`src/rtl/rggen_apb_slave_adapter_if.sv`:
```
// APB slave-side bundle used by rggen_apb_slave_adapter.
// Parameterised on address and data width; strobe is BUS_WIDTH/8.
interface rggen_apb_if #(
  parameter int ADDRESS_WIDTH = 16,
  parameter int BUS_WIDTH     = 32
);
  logic                   psel;
  logic                   penable;
  logic [ADDRESS_WIDTH-1:0] paddr;
  logic [2:0]             pprot;
  logic                   pwrite;
  logic [BUS_WIDTH/8-1:0] pstrb;
  logic [BUS_WIDTH-1:0]   pwdata;
  logic                   pready;
  logic [BUS_WIDTH-1:0]   prdata;
  logic                   pslverr;

  modport slave (
    input  psel, penable, paddr, pprot,
    input  pwrite, pstrb, pwdata,
    output pready, prdata, pslverr
  );

  modport master (
    output psel, penable, paddr, pprot,
    output pwrite, pstrb, pwdata,
    input  pready, prdata, pslverr
  );
endinterface

```
`src/rtl/rggen_apb_slave_adapter.sv`:
```
// APB slave to rggen register-bus bridge (IDLE/REQUEST/RESPONSE).
// Optional wait limit enabled by RGGEN_APB_SLAVE_ADAPTER_TIMEOUT_EN.
module rggen_apb_slave_adapter #(
  parameter int ADDRESS_WIDTH  = 16,
  parameter int BUS_WIDTH      = 32,
  parameter int TIMEOUT_CYCLES = 256
)(
  input  logic                     i_clk,
  input  logic                     i_rst_n,
  rggen_apb_if.slave               apb_if,
  output logic                     o_reg_valid,
  output logic [ADDRESS_WIDTH-1:0] o_reg_address,
  output logic                     o_reg_write,
  output logic [BUS_WIDTH-1:0]     o_reg_write_data,
  output logic [BUS_WIDTH/8-1:0]   o_reg_strobe,
  input  logic                     i_reg_ready,
  input  logic [1:0]               i_reg_status,
  input  logic [BUS_WIDTH-1:0]     i_reg_read_data
);

  typedef enum logic [1:0] {
    IDLE,
    REQUEST,
    RESPONSE
  } state_e;

  state_e               state;
  state_e               state_next;
  logic                 setup;
  logic                 accept;
  logic                 expired;
  logic [BUS_WIDTH-1:0] rsp_data;
  logic                 rsp_error;
  logic                 unused;

  assign setup  = apb_if.psel && !apb_if.penable;
  assign accept = (state == IDLE) && setup;
  assign unused = ^{apb_if.pprot, i_reg_status[0]};

`ifdef RGGEN_APB_SLAVE_ADAPTER_TIMEOUT_EN
  localparam logic [15:0] LIMIT = 16'(TIMEOUT_CYCLES - 1);

  logic [15:0] count;

  always_ff @(posedge i_clk or negedge i_rst_n) begin
    if (!i_rst_n) begin
      count <= '0;
    end else if (accept) begin
      count <= '0;
    end else if ((state == REQUEST) && !i_reg_ready) begin
      count <= count + 16'd1;
    end
  end

  // ready in the limit cycle wins over the timeout
  assign expired = (state == REQUEST) && !i_reg_ready &&
                   (count == LIMIT);
`else
  localparam int unused_timeout_cycles = TIMEOUT_CYCLES;

  assign expired = 1'b0;
`endif

  always_ff @(posedge i_clk or negedge i_rst_n) begin
    if (!i_rst_n) begin
      state <= IDLE;
    end else begin
      state <= state_next;
    end
  end

  always_comb begin
    state_next = state;
    unique case (state)
      IDLE: begin
        if (setup) begin
          state_next = REQUEST;
        end
      end
      REQUEST: begin
        if (i_reg_ready || expired) begin
          state_next = RESPONSE;
        end
      end
      RESPONSE: begin
        state_next = IDLE;
      end
      default: begin
        state_next = IDLE;
      end
    endcase
  end

  always_ff @(posedge i_clk or negedge i_rst_n) begin
    if (!i_rst_n) begin
      o_reg_address    <= '0;
      o_reg_write      <= 1'b0;
      o_reg_write_data <= '0;
      o_reg_strobe     <= '0;
    end else if (accept) begin
      o_reg_address    <= apb_if.paddr;
      o_reg_write      <= apb_if.pwrite;
      o_reg_write_data <= apb_if.pwdata;
      o_reg_strobe     <= apb_if.pstrb;
    end
  end

  always_ff @(posedge i_clk or negedge i_rst_n) begin
    if (!i_rst_n) begin
      rsp_data  <= '0;
      rsp_error <= 1'b0;
    end else if ((state == REQUEST) && i_reg_ready) begin
      rsp_error <= i_reg_status[1];
      rsp_data  <= o_reg_write ? '0 : i_reg_read_data;
    end else if (expired) begin
      rsp_error <= 1'b1;
      rsp_data  <= '0;
    end
  end

  assign o_reg_valid    = (state == REQUEST);
  assign apb_if.pready  = (state == RESPONSE);
  assign apb_if.prdata  = (state == RESPONSE) ? rsp_data : '0;
  assign apb_if.pslverr = (state == RESPONSE) && rsp_error;

endmodule

```
`src/flat_wrapper.sv`:
```
// flat-port wrapper written by rule: the top's interface ports become plain ports
module rggen_apb_slave_adapter_flat 
#(
  parameter int ADDRESS_WIDTH  = 16,
  parameter int BUS_WIDTH      = 32,
  parameter int TIMEOUT_CYCLES = 256
)
  (i_clk, i_rst_n, o_reg_valid, o_reg_address, o_reg_write, o_reg_write_data, o_reg_strobe, i_reg_ready, i_reg_status, i_reg_read_data, apb_if_psel, apb_if_penable, apb_if_paddr, apb_if_pprot, apb_if_pwrite, apb_if_pstrb, apb_if_pwdata, apb_if_pready, apb_if_prdata, apb_if_pslverr);
  rggen_apb_if #(.ADDRESS_WIDTH(ADDRESS_WIDTH), .BUS_WIDTH(BUS_WIDTH)) apb_if_i ();
  input  logic i_clk;
  input  logic i_rst_n;
  output logic o_reg_valid;
  output logic [ADDRESS_WIDTH-1:0] o_reg_address;
  output logic o_reg_write;
  output logic [BUS_WIDTH-1:0] o_reg_write_data;
  output logic [BUS_WIDTH/8-1:0] o_reg_strobe;
  input  logic i_reg_ready;
  input  logic [1:0] i_reg_status;
  input  logic [BUS_WIDTH-1:0] i_reg_read_data;
  input wire logic [$bits(apb_if_i.psel)-1:0] apb_if_psel;
  input wire logic [$bits(apb_if_i.penable)-1:0] apb_if_penable;
  input wire logic [$bits(apb_if_i.paddr)-1:0] apb_if_paddr;
  input wire logic [$bits(apb_if_i.pprot)-1:0] apb_if_pprot;
  input wire logic [$bits(apb_if_i.pwrite)-1:0] apb_if_pwrite;
  input wire logic [$bits(apb_if_i.pstrb)-1:0] apb_if_pstrb;
  input wire logic [$bits(apb_if_i.pwdata)-1:0] apb_if_pwdata;
  output wire logic [$bits(apb_if_i.pready)-1:0] apb_if_pready;
  output wire logic [$bits(apb_if_i.prdata)-1:0] apb_if_prdata;
  output wire logic [$bits(apb_if_i.pslverr)-1:0] apb_if_pslverr;
  assign apb_if_i.psel = apb_if_psel;
  assign apb_if_i.penable = apb_if_penable;
  assign apb_if_i.paddr = apb_if_paddr;
  assign apb_if_i.pprot = apb_if_pprot;
  assign apb_if_i.pwrite = apb_if_pwrite;
  assign apb_if_i.pstrb = apb_if_pstrb;
  assign apb_if_i.pwdata = apb_if_pwdata;
  assign apb_if_pready = apb_if_i.pready;
  assign apb_if_prdata = apb_if_i.prdata;
  assign apb_if_pslverr = apb_if_i.pslverr;
  rggen_apb_slave_adapter #(.ADDRESS_WIDTH(ADDRESS_WIDTH), .BUS_WIDTH(BUS_WIDTH), .TIMEOUT_CYCLES(TIMEOUT_CYCLES)) u_core (.i_clk(i_clk), .i_rst_n(i_rst_n), .apb_if(apb_if_i), .o_reg_valid(o_reg_valid), .o_reg_address(o_reg_address), .o_reg_write(o_reg_write), .o_reg_write_data(o_reg_write_data), .o_reg_strobe(o_reg_strobe), .i_reg_ready(i_reg_ready), .i_reg_status(i_reg_status), .i_reg_read_data(i_reg_read_data));
endmodule
```
`config.mk`:
```
export PLATFORM = ihp-sg13g2
export DESIGN_NAME = rggen_apb_slave_adapter_flat
export DESIGN_NICKNAME = d
export VERILOG_FILES = /design/src/rtl/rggen_apb_slave_adapter_if.sv /design/src/rtl/rggen_apb_slave_adapter.sv /design/src/flat_wrapper.sv
export SDC_FILE = /design/constraint.sdc
export NUM_CORES = 1
export LEC_CHECK = 0
export BUFFER_PORTS_ARGS = -buffer_cell sg13g2_buf_4
export CORE_AREA = 18 18 157 119
export CTS_CLUSTER_SIZE = 7
export DETAILED_ROUTE_END_ITERATION = 10
export DIE_AREA = 0 0 175 137
export GPL_TIMING_DRIVEN = 1
export PLACE_DENSITY = 0.95
export SLEW_MARGIN = 40
export SYNTH_ARGS = -nofsm -noshare
export SYNTH_HDL_FRONTEND = slang
export SYNTH_SLANG_ARGS = --single-unit
export TNS_END_PERCENT = 10
```
`constraint.sdc`:
```
create_clock -name i_clk -period 2.4 [get_ports i_clk]
set_input_delay 0.24 -clock i_clk [delete_from_list [all_inputs] [get_ports i_clk]]
set_output_delay 0.24 -clock i_clk [all_outputs]
set_load 0.02 [all_outputs]
```
==> results_dict.tcl, run 1 <==
set metrics [dict create \
    status "complete, but fails checks" \
    violations "max-fanout violations" \
    clock_sinks 88 \
    critical_path_class "reg -> out" \
    yosysSeqAreaShare 0.626 \
    nNetsFinal 611 \
    synth_cell_types 15 \
    p_per_area_nw_per_um2 496 \
    drv_fanout 1 \
    grt_max_degree 17 \
    ys_warn_count 1 \
    grt_first_pass_wirelength_um 24300 \
    period_minus_slack_ns 1.61 \
    drv_slew 0 \
    coreArea_um2 13600 \
    synth_area_leaders "dfrbpq_1, mux2_1, and2_1" \
    worstMarginPinSlew_ns 0.282 \
    cp_slowest_cell "nor2b_1" \
    grtUsageTotal 0.0912 \
    drc 0 \
    fin_worst_skew_ns 0.00457 \
    cp-end-kind "output port" \
    via_count 2857 \
    tns_ns 0 \
    vias_per_cell 5.47 \
    dp_hpwl_um 13000 \
    rows 26 \
    netlist_instances 300 \
    synth.net_count 395 \
    cts_tree "done" \
    critPathRequiredTime_ns 2.16 \
    cts_setup_buffers 0 \
    grt_antenna_before_repair 0 \
    synth_area_leader_cell "dfrbpq_1" \
    ys_seq_elements 88 \
    antenna_cells 0 \
    grt_pass1_vias 3169 \
    maxCapViolations 0 \
    tap_cells 0 \
    cts_buffers 17 \
    cp_cell_sequence "nor2b_1, buf_1, buf_1, and2_1, buf_4" \
    finalPower_mw 5.04 \
    period_share 0.673 \
    first_pass_iters 4 \
    cts-root-buf "buf_8" \
    critPathMaxFanout 8 \
    die_x_um 175 \
    fmax_ghz 0.620 \
    io_buffers 178 \
    wl_per_cell_um 30.7 \
    cp_data_arrival_time_ns 1.37 \
    io_pins 183 \
    dieArea_um2 24000 \
    cts_resized 0 \
    syn_to_final_growth_pct 47.6 \
    routed_wirelength_um 16000 \
    rsz0062_at_grt "no" \
    holdBufCountCts 0 \
    p_leak_nw 329 \
    synth_top_area_frac 0.626 \
    timing.final.hold_violations 0 \
    start_util 0.505 \
    ctsHtreeMaxLevel 4 \
    worst_slew_margin_rel 0.887 \
    ant_nets 0 \
    netlist_area_um2 6890 \
    place_congestion 0.577 \
    drt-initial-drc-count 112 \
    cts_buffer_depth 2 \
    drive_gt1_frac 0.387 \
    irDropWorstVdd_mv 3.50 \
    cp-start-kind "register" \
    fp.dieH_um 137 \
    cpPeakStageDelay_ns 0.28 \
    setup_viol 0 \
    clk_transition_reported_paths_ns 0.03 \
    clk_latency_ns 0.29 \
    overflow 0 \
    cpMostUsedCell "buf_1" \
    worst_hold_path_type "in -> reg" \
    synth_area_per_cell_um2 23.0 \
]
[routing by layer]
| layer | wire [µm] | track usage | up-vias |
|---|---|---|---|
| Metal2 | 9190 | 0.239 | 1333 |
| Metal5 | 0 | 0 | - |
| Metal3 | 6770 | 0.137 | 20 |
| Metal1 | - | - | 1504 |
| Metal4 | 81 | 0.000561 | 0 |
[path summary, 6_finish.rpt]
check / from / end / cells past startpoint / slack [ns]
worst max-delay path: u_core.state[1] / apb_if_prdata[4] / 5 / 0.79
worst min-delay path: i_reg_read_data[15] / u_core.rsp_data[15] / 3 / 0.13
worst max register to register: u_core.state[0] / u_core.o_reg_write_data[24] / 5 / 1.05
worst min register to register: u_core.rsp_data[17] / u_core.rsp_data[17] / 2 / 0.28
max in group asynchronous: i_rst_n / u_core.rsp_data[10] / 4 / 1.57
min in group asynchronous: i_rst_n / u_core.o_reg_write_data[24] / 1 / 0.14
[metrics by stage]
step / worst slack (ns) / instances / instance area (µm²) / utilization / hold slack, ns
3_3_place_gp: 0.960 / 497 / 9370 / 0.688 / 0.270
3_5_place_dp: 0.913 / 497 / 9370 / 0.688 / 0.275
6_report: 0.786 / 522 / 10200 / 0.746 / 0.125
2_1_floorplan: 1.39 / 300 / 6890 / - / 0.261
5_1_grt: 0.661 / 522 / 10200 / 0.746 / 0.113
4_1_cts: 0.738 / 522 / 10200 / 0.746 / 0.113
[registers in the layout, indices dropped and copies added, names as in the netlist]
signal and flops:
u_core.o_reg_write_data 32, u_core.state 2, u_core.o_reg_write 1, u_core.o_reg_address 16
u_core.rsp_error 1, u_core.o_reg_strobe 4, u_core.rsp_data 32
[layout make-up]
type	count	area, µm²
Clock buffer	17	749
Clock inverter	8	43.5
Fill cell	527	3470
Inverter	1	5.44
Multi-Input combinational cell	190	2180
Sequential cell	88	4310
Timing Repair Buffer	218	2880
[where the power goes]
part / total [mW] / switching (mW) / internal (mW)
Combinational: 0.942 / 0.414 / 0.527
Sequential: 2.64 / 0.147 / 2.49
Clock: 1.46 / 0.451 / 1.01
[cells by family after synthesis]
logic type / after synthesis / synth area share
AOI/OAI and AO/OA: 32 / 0.0422
buffers and inverters: 22 / 0.0574
DFF: 88 / 0.626
muxes: 55 / 0.146
and+or+nand+nor: 103 / 0.128
[placed cells by master, fill, tap and decap left out, types with 2 or more instances in the layout]
cell type / netlist / routed
mux2_2: 4 / 4
nand2b_1: 33 / 33
and2_1: 33 / 33
mux2_1: 51 / 51
buf_16: 6 / 16
dfrbpq_1: 88 / 88
nand2_1: 32 / 32
o21ai_1: 32 / 32
buf_4: 0 / 178
nor2b_1: 2 / 2
buf_1: 10 / 38
inv_1: 1 / 9
buf_2: 5 / 2
[worst max-delay path: cells and delay by family (launching register included)]
family        cells  cell delay [ns]
flops             1             0.21
buf+inv           3             0.46
simple gates      2             0.41
[Yosys cell counts, drive strengths merged]
| library cell | count |
|---|---|
| mux2 | 55 |
| nor2b | 2 |
| inv | 1 |
| nand2 | 32 |
| nor2 | 1 |
| buf | 21 |
| dfrbpq | 88 |
| nand3b | 1 |
| or3 | 1 |
| nand2b | 33 |
| o21ai | 32 |
| and2 | 33 |
Note: power is estimated with default switching activity, not from simulation.
==> inputs of run 2 (changes only) <==
--- a/config.mk
+++ b/config.mk
@@ -6,12 +6,12 @@
 export NUM_CORES = 1
 export LEC_CHECK = 0
 export BUFFER_PORTS_ARGS = -buffer_cell sg13g2_buf_4
-export CORE_AREA = 18 18 157 119
+export CORE_AREA = 18 18 169 127
 export CTS_CLUSTER_SIZE = 7
 export DETAILED_ROUTE_END_ITERATION = 10
-export DIE_AREA = 0 0 175 137
+export DIE_AREA = 0 0 187 145
 export GPL_TIMING_DRIVEN = 1
-export PLACE_DENSITY = 0.95
+export PLACE_DENSITY = 0.89
 export SLEW_MARGIN = 40
 export SYNTH_ARGS = -nofsm -noshare
 export SYNTH_HDL_FRONTEND = slang
==> constraint.sdc (replaced) <==
create_clock -name i_clk -period 1.4 [get_ports i_clk]
set_input_delay 0.14 -clock i_clk [delete_from_list [all_inputs] [get_ports i_clk]]
set_output_delay 0.14 -clock i_clk [all_outputs]
set_load 0.02 [all_outputs]
==> results_dict.tcl, run 2 (same netlist as run 1, synthesis figures left out) <==
set metrics [dict create \
    overflow 0 \
    cp-end-kind "output port" \
    grt_pass1_vias 3200 \
    fin_worst_skew_ns 0.00324 \
    cts-root-buf "buf_8" \
    cts_resized 1 \
    timing.final.hold_violations 0 \
    grt_max_degree 17 \
    maxCapViolations 0 \
    setup_viol 0 \
    cts_tree "done" \
    critPathRequiredTime_ns 1.26 \
    placed_cell_area_um2 9460 \
    violations "max-fanout violations" \
    period_share 0.910 \
    p_per_area_nw_per_um2 840 \
    drt-metal2-wl_um 8440 \
    clk_transition_reported_paths_ns 0.03 \
    fill_cells 738 \
    place_congestion 0.573 \
    layout_common_cells "buf_4, dfrbpq_1, mux2_1" \
    worst_slew_margin_rel 0.911 \
    cp_cell_sequence "nor2b_2, buf_1, and2_1, buf_4" \
    coreArea_um2 16000 \
    final_common_cell "buf_4" \
    dp.cells 506 \
    postLayoutCoreUtil 0.643 \
    routed_wirelength_um 15300 \
    die_x_um 187 \
    tns_ns 0 \
    grtUsageTotal 0.0764 \
    reg_top3 "u_core.o_reg_write_data x32, u_core.rsp_data x32, u_core.o_reg_address x16" \
    cp_data_arrival_time_ns 1.13 \
    fp.dieH_um 145 \
    holdBufCountCts 0 \
    critical_path_class "reg -> out" \
    cp_top_family "simple AND/OR/NAND/NOR gates" \
    period_minus_slack_ns 1.27 \
    drt-initial-drc-count 95 \
    worstMarginPinSlew_ns 0.224 \
    drive_gt1_frac 0.395 \
    syn_to_final_growth_pct 49.0 \
    wl_metal4_um 12 \
    tap_cells 0 \
    rows 28 \
    ctsHtreeMaxLevel 4 \
    fmax_ghz 0.785 \
    start_util 0.432 \
    via_count 2806 \
    status "complete, but fails checks" \
    whs_ns 0.0249 \
    worst_hold_path_type "in -> reg" \
    cp-start-kind "register" \
    grt_first_pass_wirelength_um 23200 \
    ant_nets 0 \
    irDropWorstVdd_mv 11.4 \
    drv_fanout 1 \
    p_leak_nw 462 \
    clock_sinks 88 \
    cts_buffers 17 \
    nNetsFinal 620 \
    antenna_cells 0 \
    wl_per_cell_um 28.9 \
    route.metal3.wl_um 6880 \
    drc 0 \
    grt_antenna_before_repair 0 \
    cts_setup_buffers 0 \
    cp_slowest_cell "nor2b_2" \
    dieArea_um2 27100 \
    cts_buffer_depth 2 \
    clk_latency_ns 0.29 \
    dp_hpwl_um 12800 \
    stdcell_area_um2 10300 \
    io_pins 183 \
    vias_per_cell 5.28 \
    critPathMaxFanout 8 \
    first_pass_iters 4 \
    fin_cells 531 \
    cpPeakStageDelay_ns 0.22 \
    io_buffers 178 \
    drv_slew 0 \
    rsz0062_at_grt "no" \
    critPathBufInv 2 \
]
[run 2: cell types whose count changed in the layout (fill, tap and decap cells not counted), sizes merged]
cell,delta
buf,+9
[run 2: final cells by class]
type	instances	area [µm²]	area share
inverter	1	5.44	0.000531
clock buffer	17	749	0.0730
timing repair buffer	227	2970	0.289
sequential	88	4310	0.420
clock inverter	8	43.5	0.00424
multi-input combinational	190	2180	0.213
[run 2: where the power goes]
group          total, mW  internal [mW]  switching, mW
combinational       1.61          0.913          0.694
clock               2.48           1.72          0.758
sequential          4.53           4.28          0.255
[run 2: per-stage QoR]
step | worst slack (ns) | power (mW)
2_1_floorplan | 0.487 | 5.30
3_3_place_gp | 0.298 | 6.11
3_5_place_dp | 0.287 | 6.18
4_1_cts | 0.117 | 8.69
5_1_grt | 0.0472 | 8.95
6_report | 0.126 | 8.62
[run 2: worst min-delay path: cells and delay by family]
family | cells | cell delay [ns]
AO/OA/AOI/OAI | 1 | 0.05
AND/OR/NAND/NOR | 1 | 0.04
buffers and inverters | 1 | 0.06
[run 2: per-layer routing]
metal / up-vias / global-route usage / share of wire
Metal5: - / 0 / 0
Metal4: 0 / 0 / 0.00078
Metal3: 6 / 0.126 / 0.45
Metal2: 1279 / 0.185 / 0.55
Metal1: 1521 / - / -
[run 2: path summary, 6_finish.rpt]
path,cells past startpoint,slack [ns],endpoint,from
hold reg to reg,2,0.28,u_core.rsp_data[20],u_core.rsp_data[20]
setup / recovery,4,0.13,apb_if_prdata[8],u_core.state[1]
min in group asynchronous,1,0.06,u_core.o_reg_address[8],i_rst_n
hold / removal,3,0.02,u_core.rsp_data[12],i_reg_read_data[12]
setup reg to reg,4,0.36,u_core.o_reg_address[2],u_core.state[0]
max in group asynchronous,3,0.90,u_core.rsp_data[0],i_rst_n
==> inputs of run 3 (changes only) <==
--- a/config.mk
+++ b/config.mk
@@ -6,12 +6,12 @@
 export NUM_CORES = 1
 export LEC_CHECK = 0
 export BUFFER_PORTS_ARGS = -buffer_cell sg13g2_buf_4
-export CORE_AREA = 18 18 169 127
+export CORE_AREA = 25 25 194 147
 export CTS_CLUSTER_SIZE = 7
 export DETAILED_ROUTE_END_ITERATION = 10
-export DIE_AREA = 0 0 187 145
+export DIE_AREA = 0 0 219 172
 export GPL_TIMING_DRIVEN = 1
-export PLACE_DENSITY = 0.89
+export PLACE_DENSITY = 0.76
 export SLEW_MARGIN = 40
 export SYNTH_ARGS = -nofsm -noshare
 export SYNTH_HDL_FRONTEND = slang
==> results_dict.tcl, run 3 (same netlist as run 1, synthesis figures left out) <==
set metrics [dict create \
    status "complete, but fails checks" \
    drv_fanout 1 \
    p_clk_frac 0.288 \
    cts_buffer_depth 2 \
    multiInputGateArea_um2 2180 \
    dieArea_um2 37700 \
    worst_slew_margin_rel 0.909 \
    cp_slowest_cell "dfrbpq_1" \
    wl_per_cell_um 31.7 \
    p_switching_mw 1.71 \
    tns_ns 0 \
    cp_data_arrival_time_ns 1.13 \
    p_leak_nw 693 \
    rows 31 \
    period_share 0.904 \
    critPathMaxFanout 8 \
    fp.dieH_um 172 \
    cpPeakStageDelay_ns 0.21 \
    p_comb_frac 0.189 \
    place_congestion 0.575 \
    ant_nets 0 \
    routed_wirelength_um 16900 \
    drt-initial-drc-count 106 \
    cts_buffers 17 \
    reg_top3 "u_core.o_reg_write_data x32, u_core.rsp_data x32, u_core.o_reg_address x16" \
    cp-start-kind "register" \
    worst_hold_path_type "in -> reg" \
    timing.final.hold_violations 0 \
    postLayoutCoreUtil 0.523 \
    grt_antenna_before_repair 0 \
    internal_power_mw 6.92 \
    io_buffers 178 \
    critPathBufInv 3 \
    grt_max_degree 17 \
    cp_cell_sequence "nor2b_1, buf_8, buf_2, and2_1, buf_4" \
    layout_common_cells "buf_4, dfrbpq_1, mux2_1" \
    grt_pass1_vias 3294 \
    critical_path_class "reg -> out" \
    coreArea_um2 19700 \
    drv_slew 0 \
    setup_viol 0 \
    cts_tree "done" \
    nNetsFinal 622 \
    cp_top_family "buffers and inverters" \
    worstMarginPinSlew_ns 0.227 \
    fin_worst_skew_ns 0.00541 \
    final_common_cell "buf_4" \
    grtUsageTotal 0.0612 \
    via_count 2824 \
    p_per_area_nw_per_um2 836 \
    maxCapViolations 0 \
    violations "max-fanout violations" \
    ff_latch_area_um2 4310 \
    clk_transition_reported_paths_ns 0.03 \
    clk_latency_ns 0.29 \
    antenna_cells 0 \
    start_util 0.349 \
    irDropWorstVdd_mv 18.4 \
    period_minus_slack_ns 1.27 \
    clock_sinks 88 \
    tap_cells 0 \
    ctsHtreeMaxLevel 4 \
    drive_gt1_frac 0.400 \
    p_sw_frac 0.198 \
    fmax_ghz 0.790 \
    fill_cells 1048 \
    drc 0 \
    vias_per_cell 5.30 \
    first_pass_iters 4 \
    critPathRequiredTime_ns 1.26 \
    syn_to_final_growth_pct 50.0 \
    grt_first_pass_wirelength_um 25100 \
    cp-end-kind "output port" \
    io_pins 183 \
    rsz0062_at_grt "no" \
    dp_hpwl_um 14400 \
    die_x_um 219 \
    p_seq_frac 0.523 \
    cts-root-buf "buf_8" \
    overflow 0 \
]
==> run 3: worst paths after layout <==
check,to,start,depth (start not counted),slack [ns]
min in group asynchronous,u_core.o_reg_address[11],i_rst_n,1,0.05
min reg2reg,u_core.rsp_data[25],u_core.rsp_data[25],2,0.28
max reg2reg,u_core.o_reg_address[13],u_core.state[0],4,0.38
min,u_core.rsp_data[27],i_reg_read_data[27],3,0.02
max in group asynchronous,u_core.o_reg_write_data[9],i_rst_n,3,0.89
max,apb_if_prdata[24],u_core.state[1],5,0.13
==> run 3: power by group through the flow <==
stage	logic (mW)	registers [mW]	clock network, mW
after detailed placement	1.65	4.55	0
after CTS	1.66	4.53	2.54
after global placement	1.62	4.53	0
after global routing	1.77	4.58	2.65
final	1.63	4.51	2.49
after floorplan	0.605	4.69	0
==> run 3: per-stage QoR <==
| step | hold WS, ns | instances | total power [mW] | worst slack, ns | area, µm² |
|---|---|---|---|---|---|
| floorplan | 0.237 | 300 | 5.30 | 0.487 | 6890 |
| global placement | 0.272 | 507 | 6.14 | 0.330 | 9500 |
| detailed placement | 0.276 | 507 | 6.20 | 0.307 | 9500 |
| CTS | 0.00464 | 532 | 8.73 | 0.0207 | 10300 |
| global route | 0.000381 | 533 | 9.00 | 0.0147 | 10300 |
| finish | 0.0225 | 533 | 8.63 | 0.135 | 10300 |
==> run 3: tightest hold or removal path: cells and delay by family <==
| kind | cells | cell delay, ns |
|---|---|---|
| AOI/OAI and AO/OA | 1 | 0.05 |
| buffers and inverters | 1 | 0.06 |
| and+or+nand+nor | 1 | 0.04 |
==> run 3: cell type report <==
class                           count  area share
Clock buffer                       17      0.0726
Clock inverter                      8     0.00422
Inverter                            1    0.000527
Multi-Input combinational cell    190       0.211
Sequential cell                    88       0.417
Timing Repair Buffer              229       0.294
==> run 3: repair_timing <==
| action | in CTS | in global routing |
|---|---|---|
| endpoints found under the hold margin | 0 | 1 |
| setup buffers | 0 | 0 |
| hold buffers | 0 | 1 |
| endpoints found under the setup margin | 1 | 26 |
| resized for setup | 1 | 4 |
==> run 3: metal layers <==
layer | wire length, µm | vias to the layer above | global-route usage
Metal3 | 7350 | 6 | 0.0971
Metal2 | 9540 | 1291 | 0.155
Metal4 | 26 | 0 | 0
Metal5 | 0 | - | 0
Metal1 | - | 1527 | -
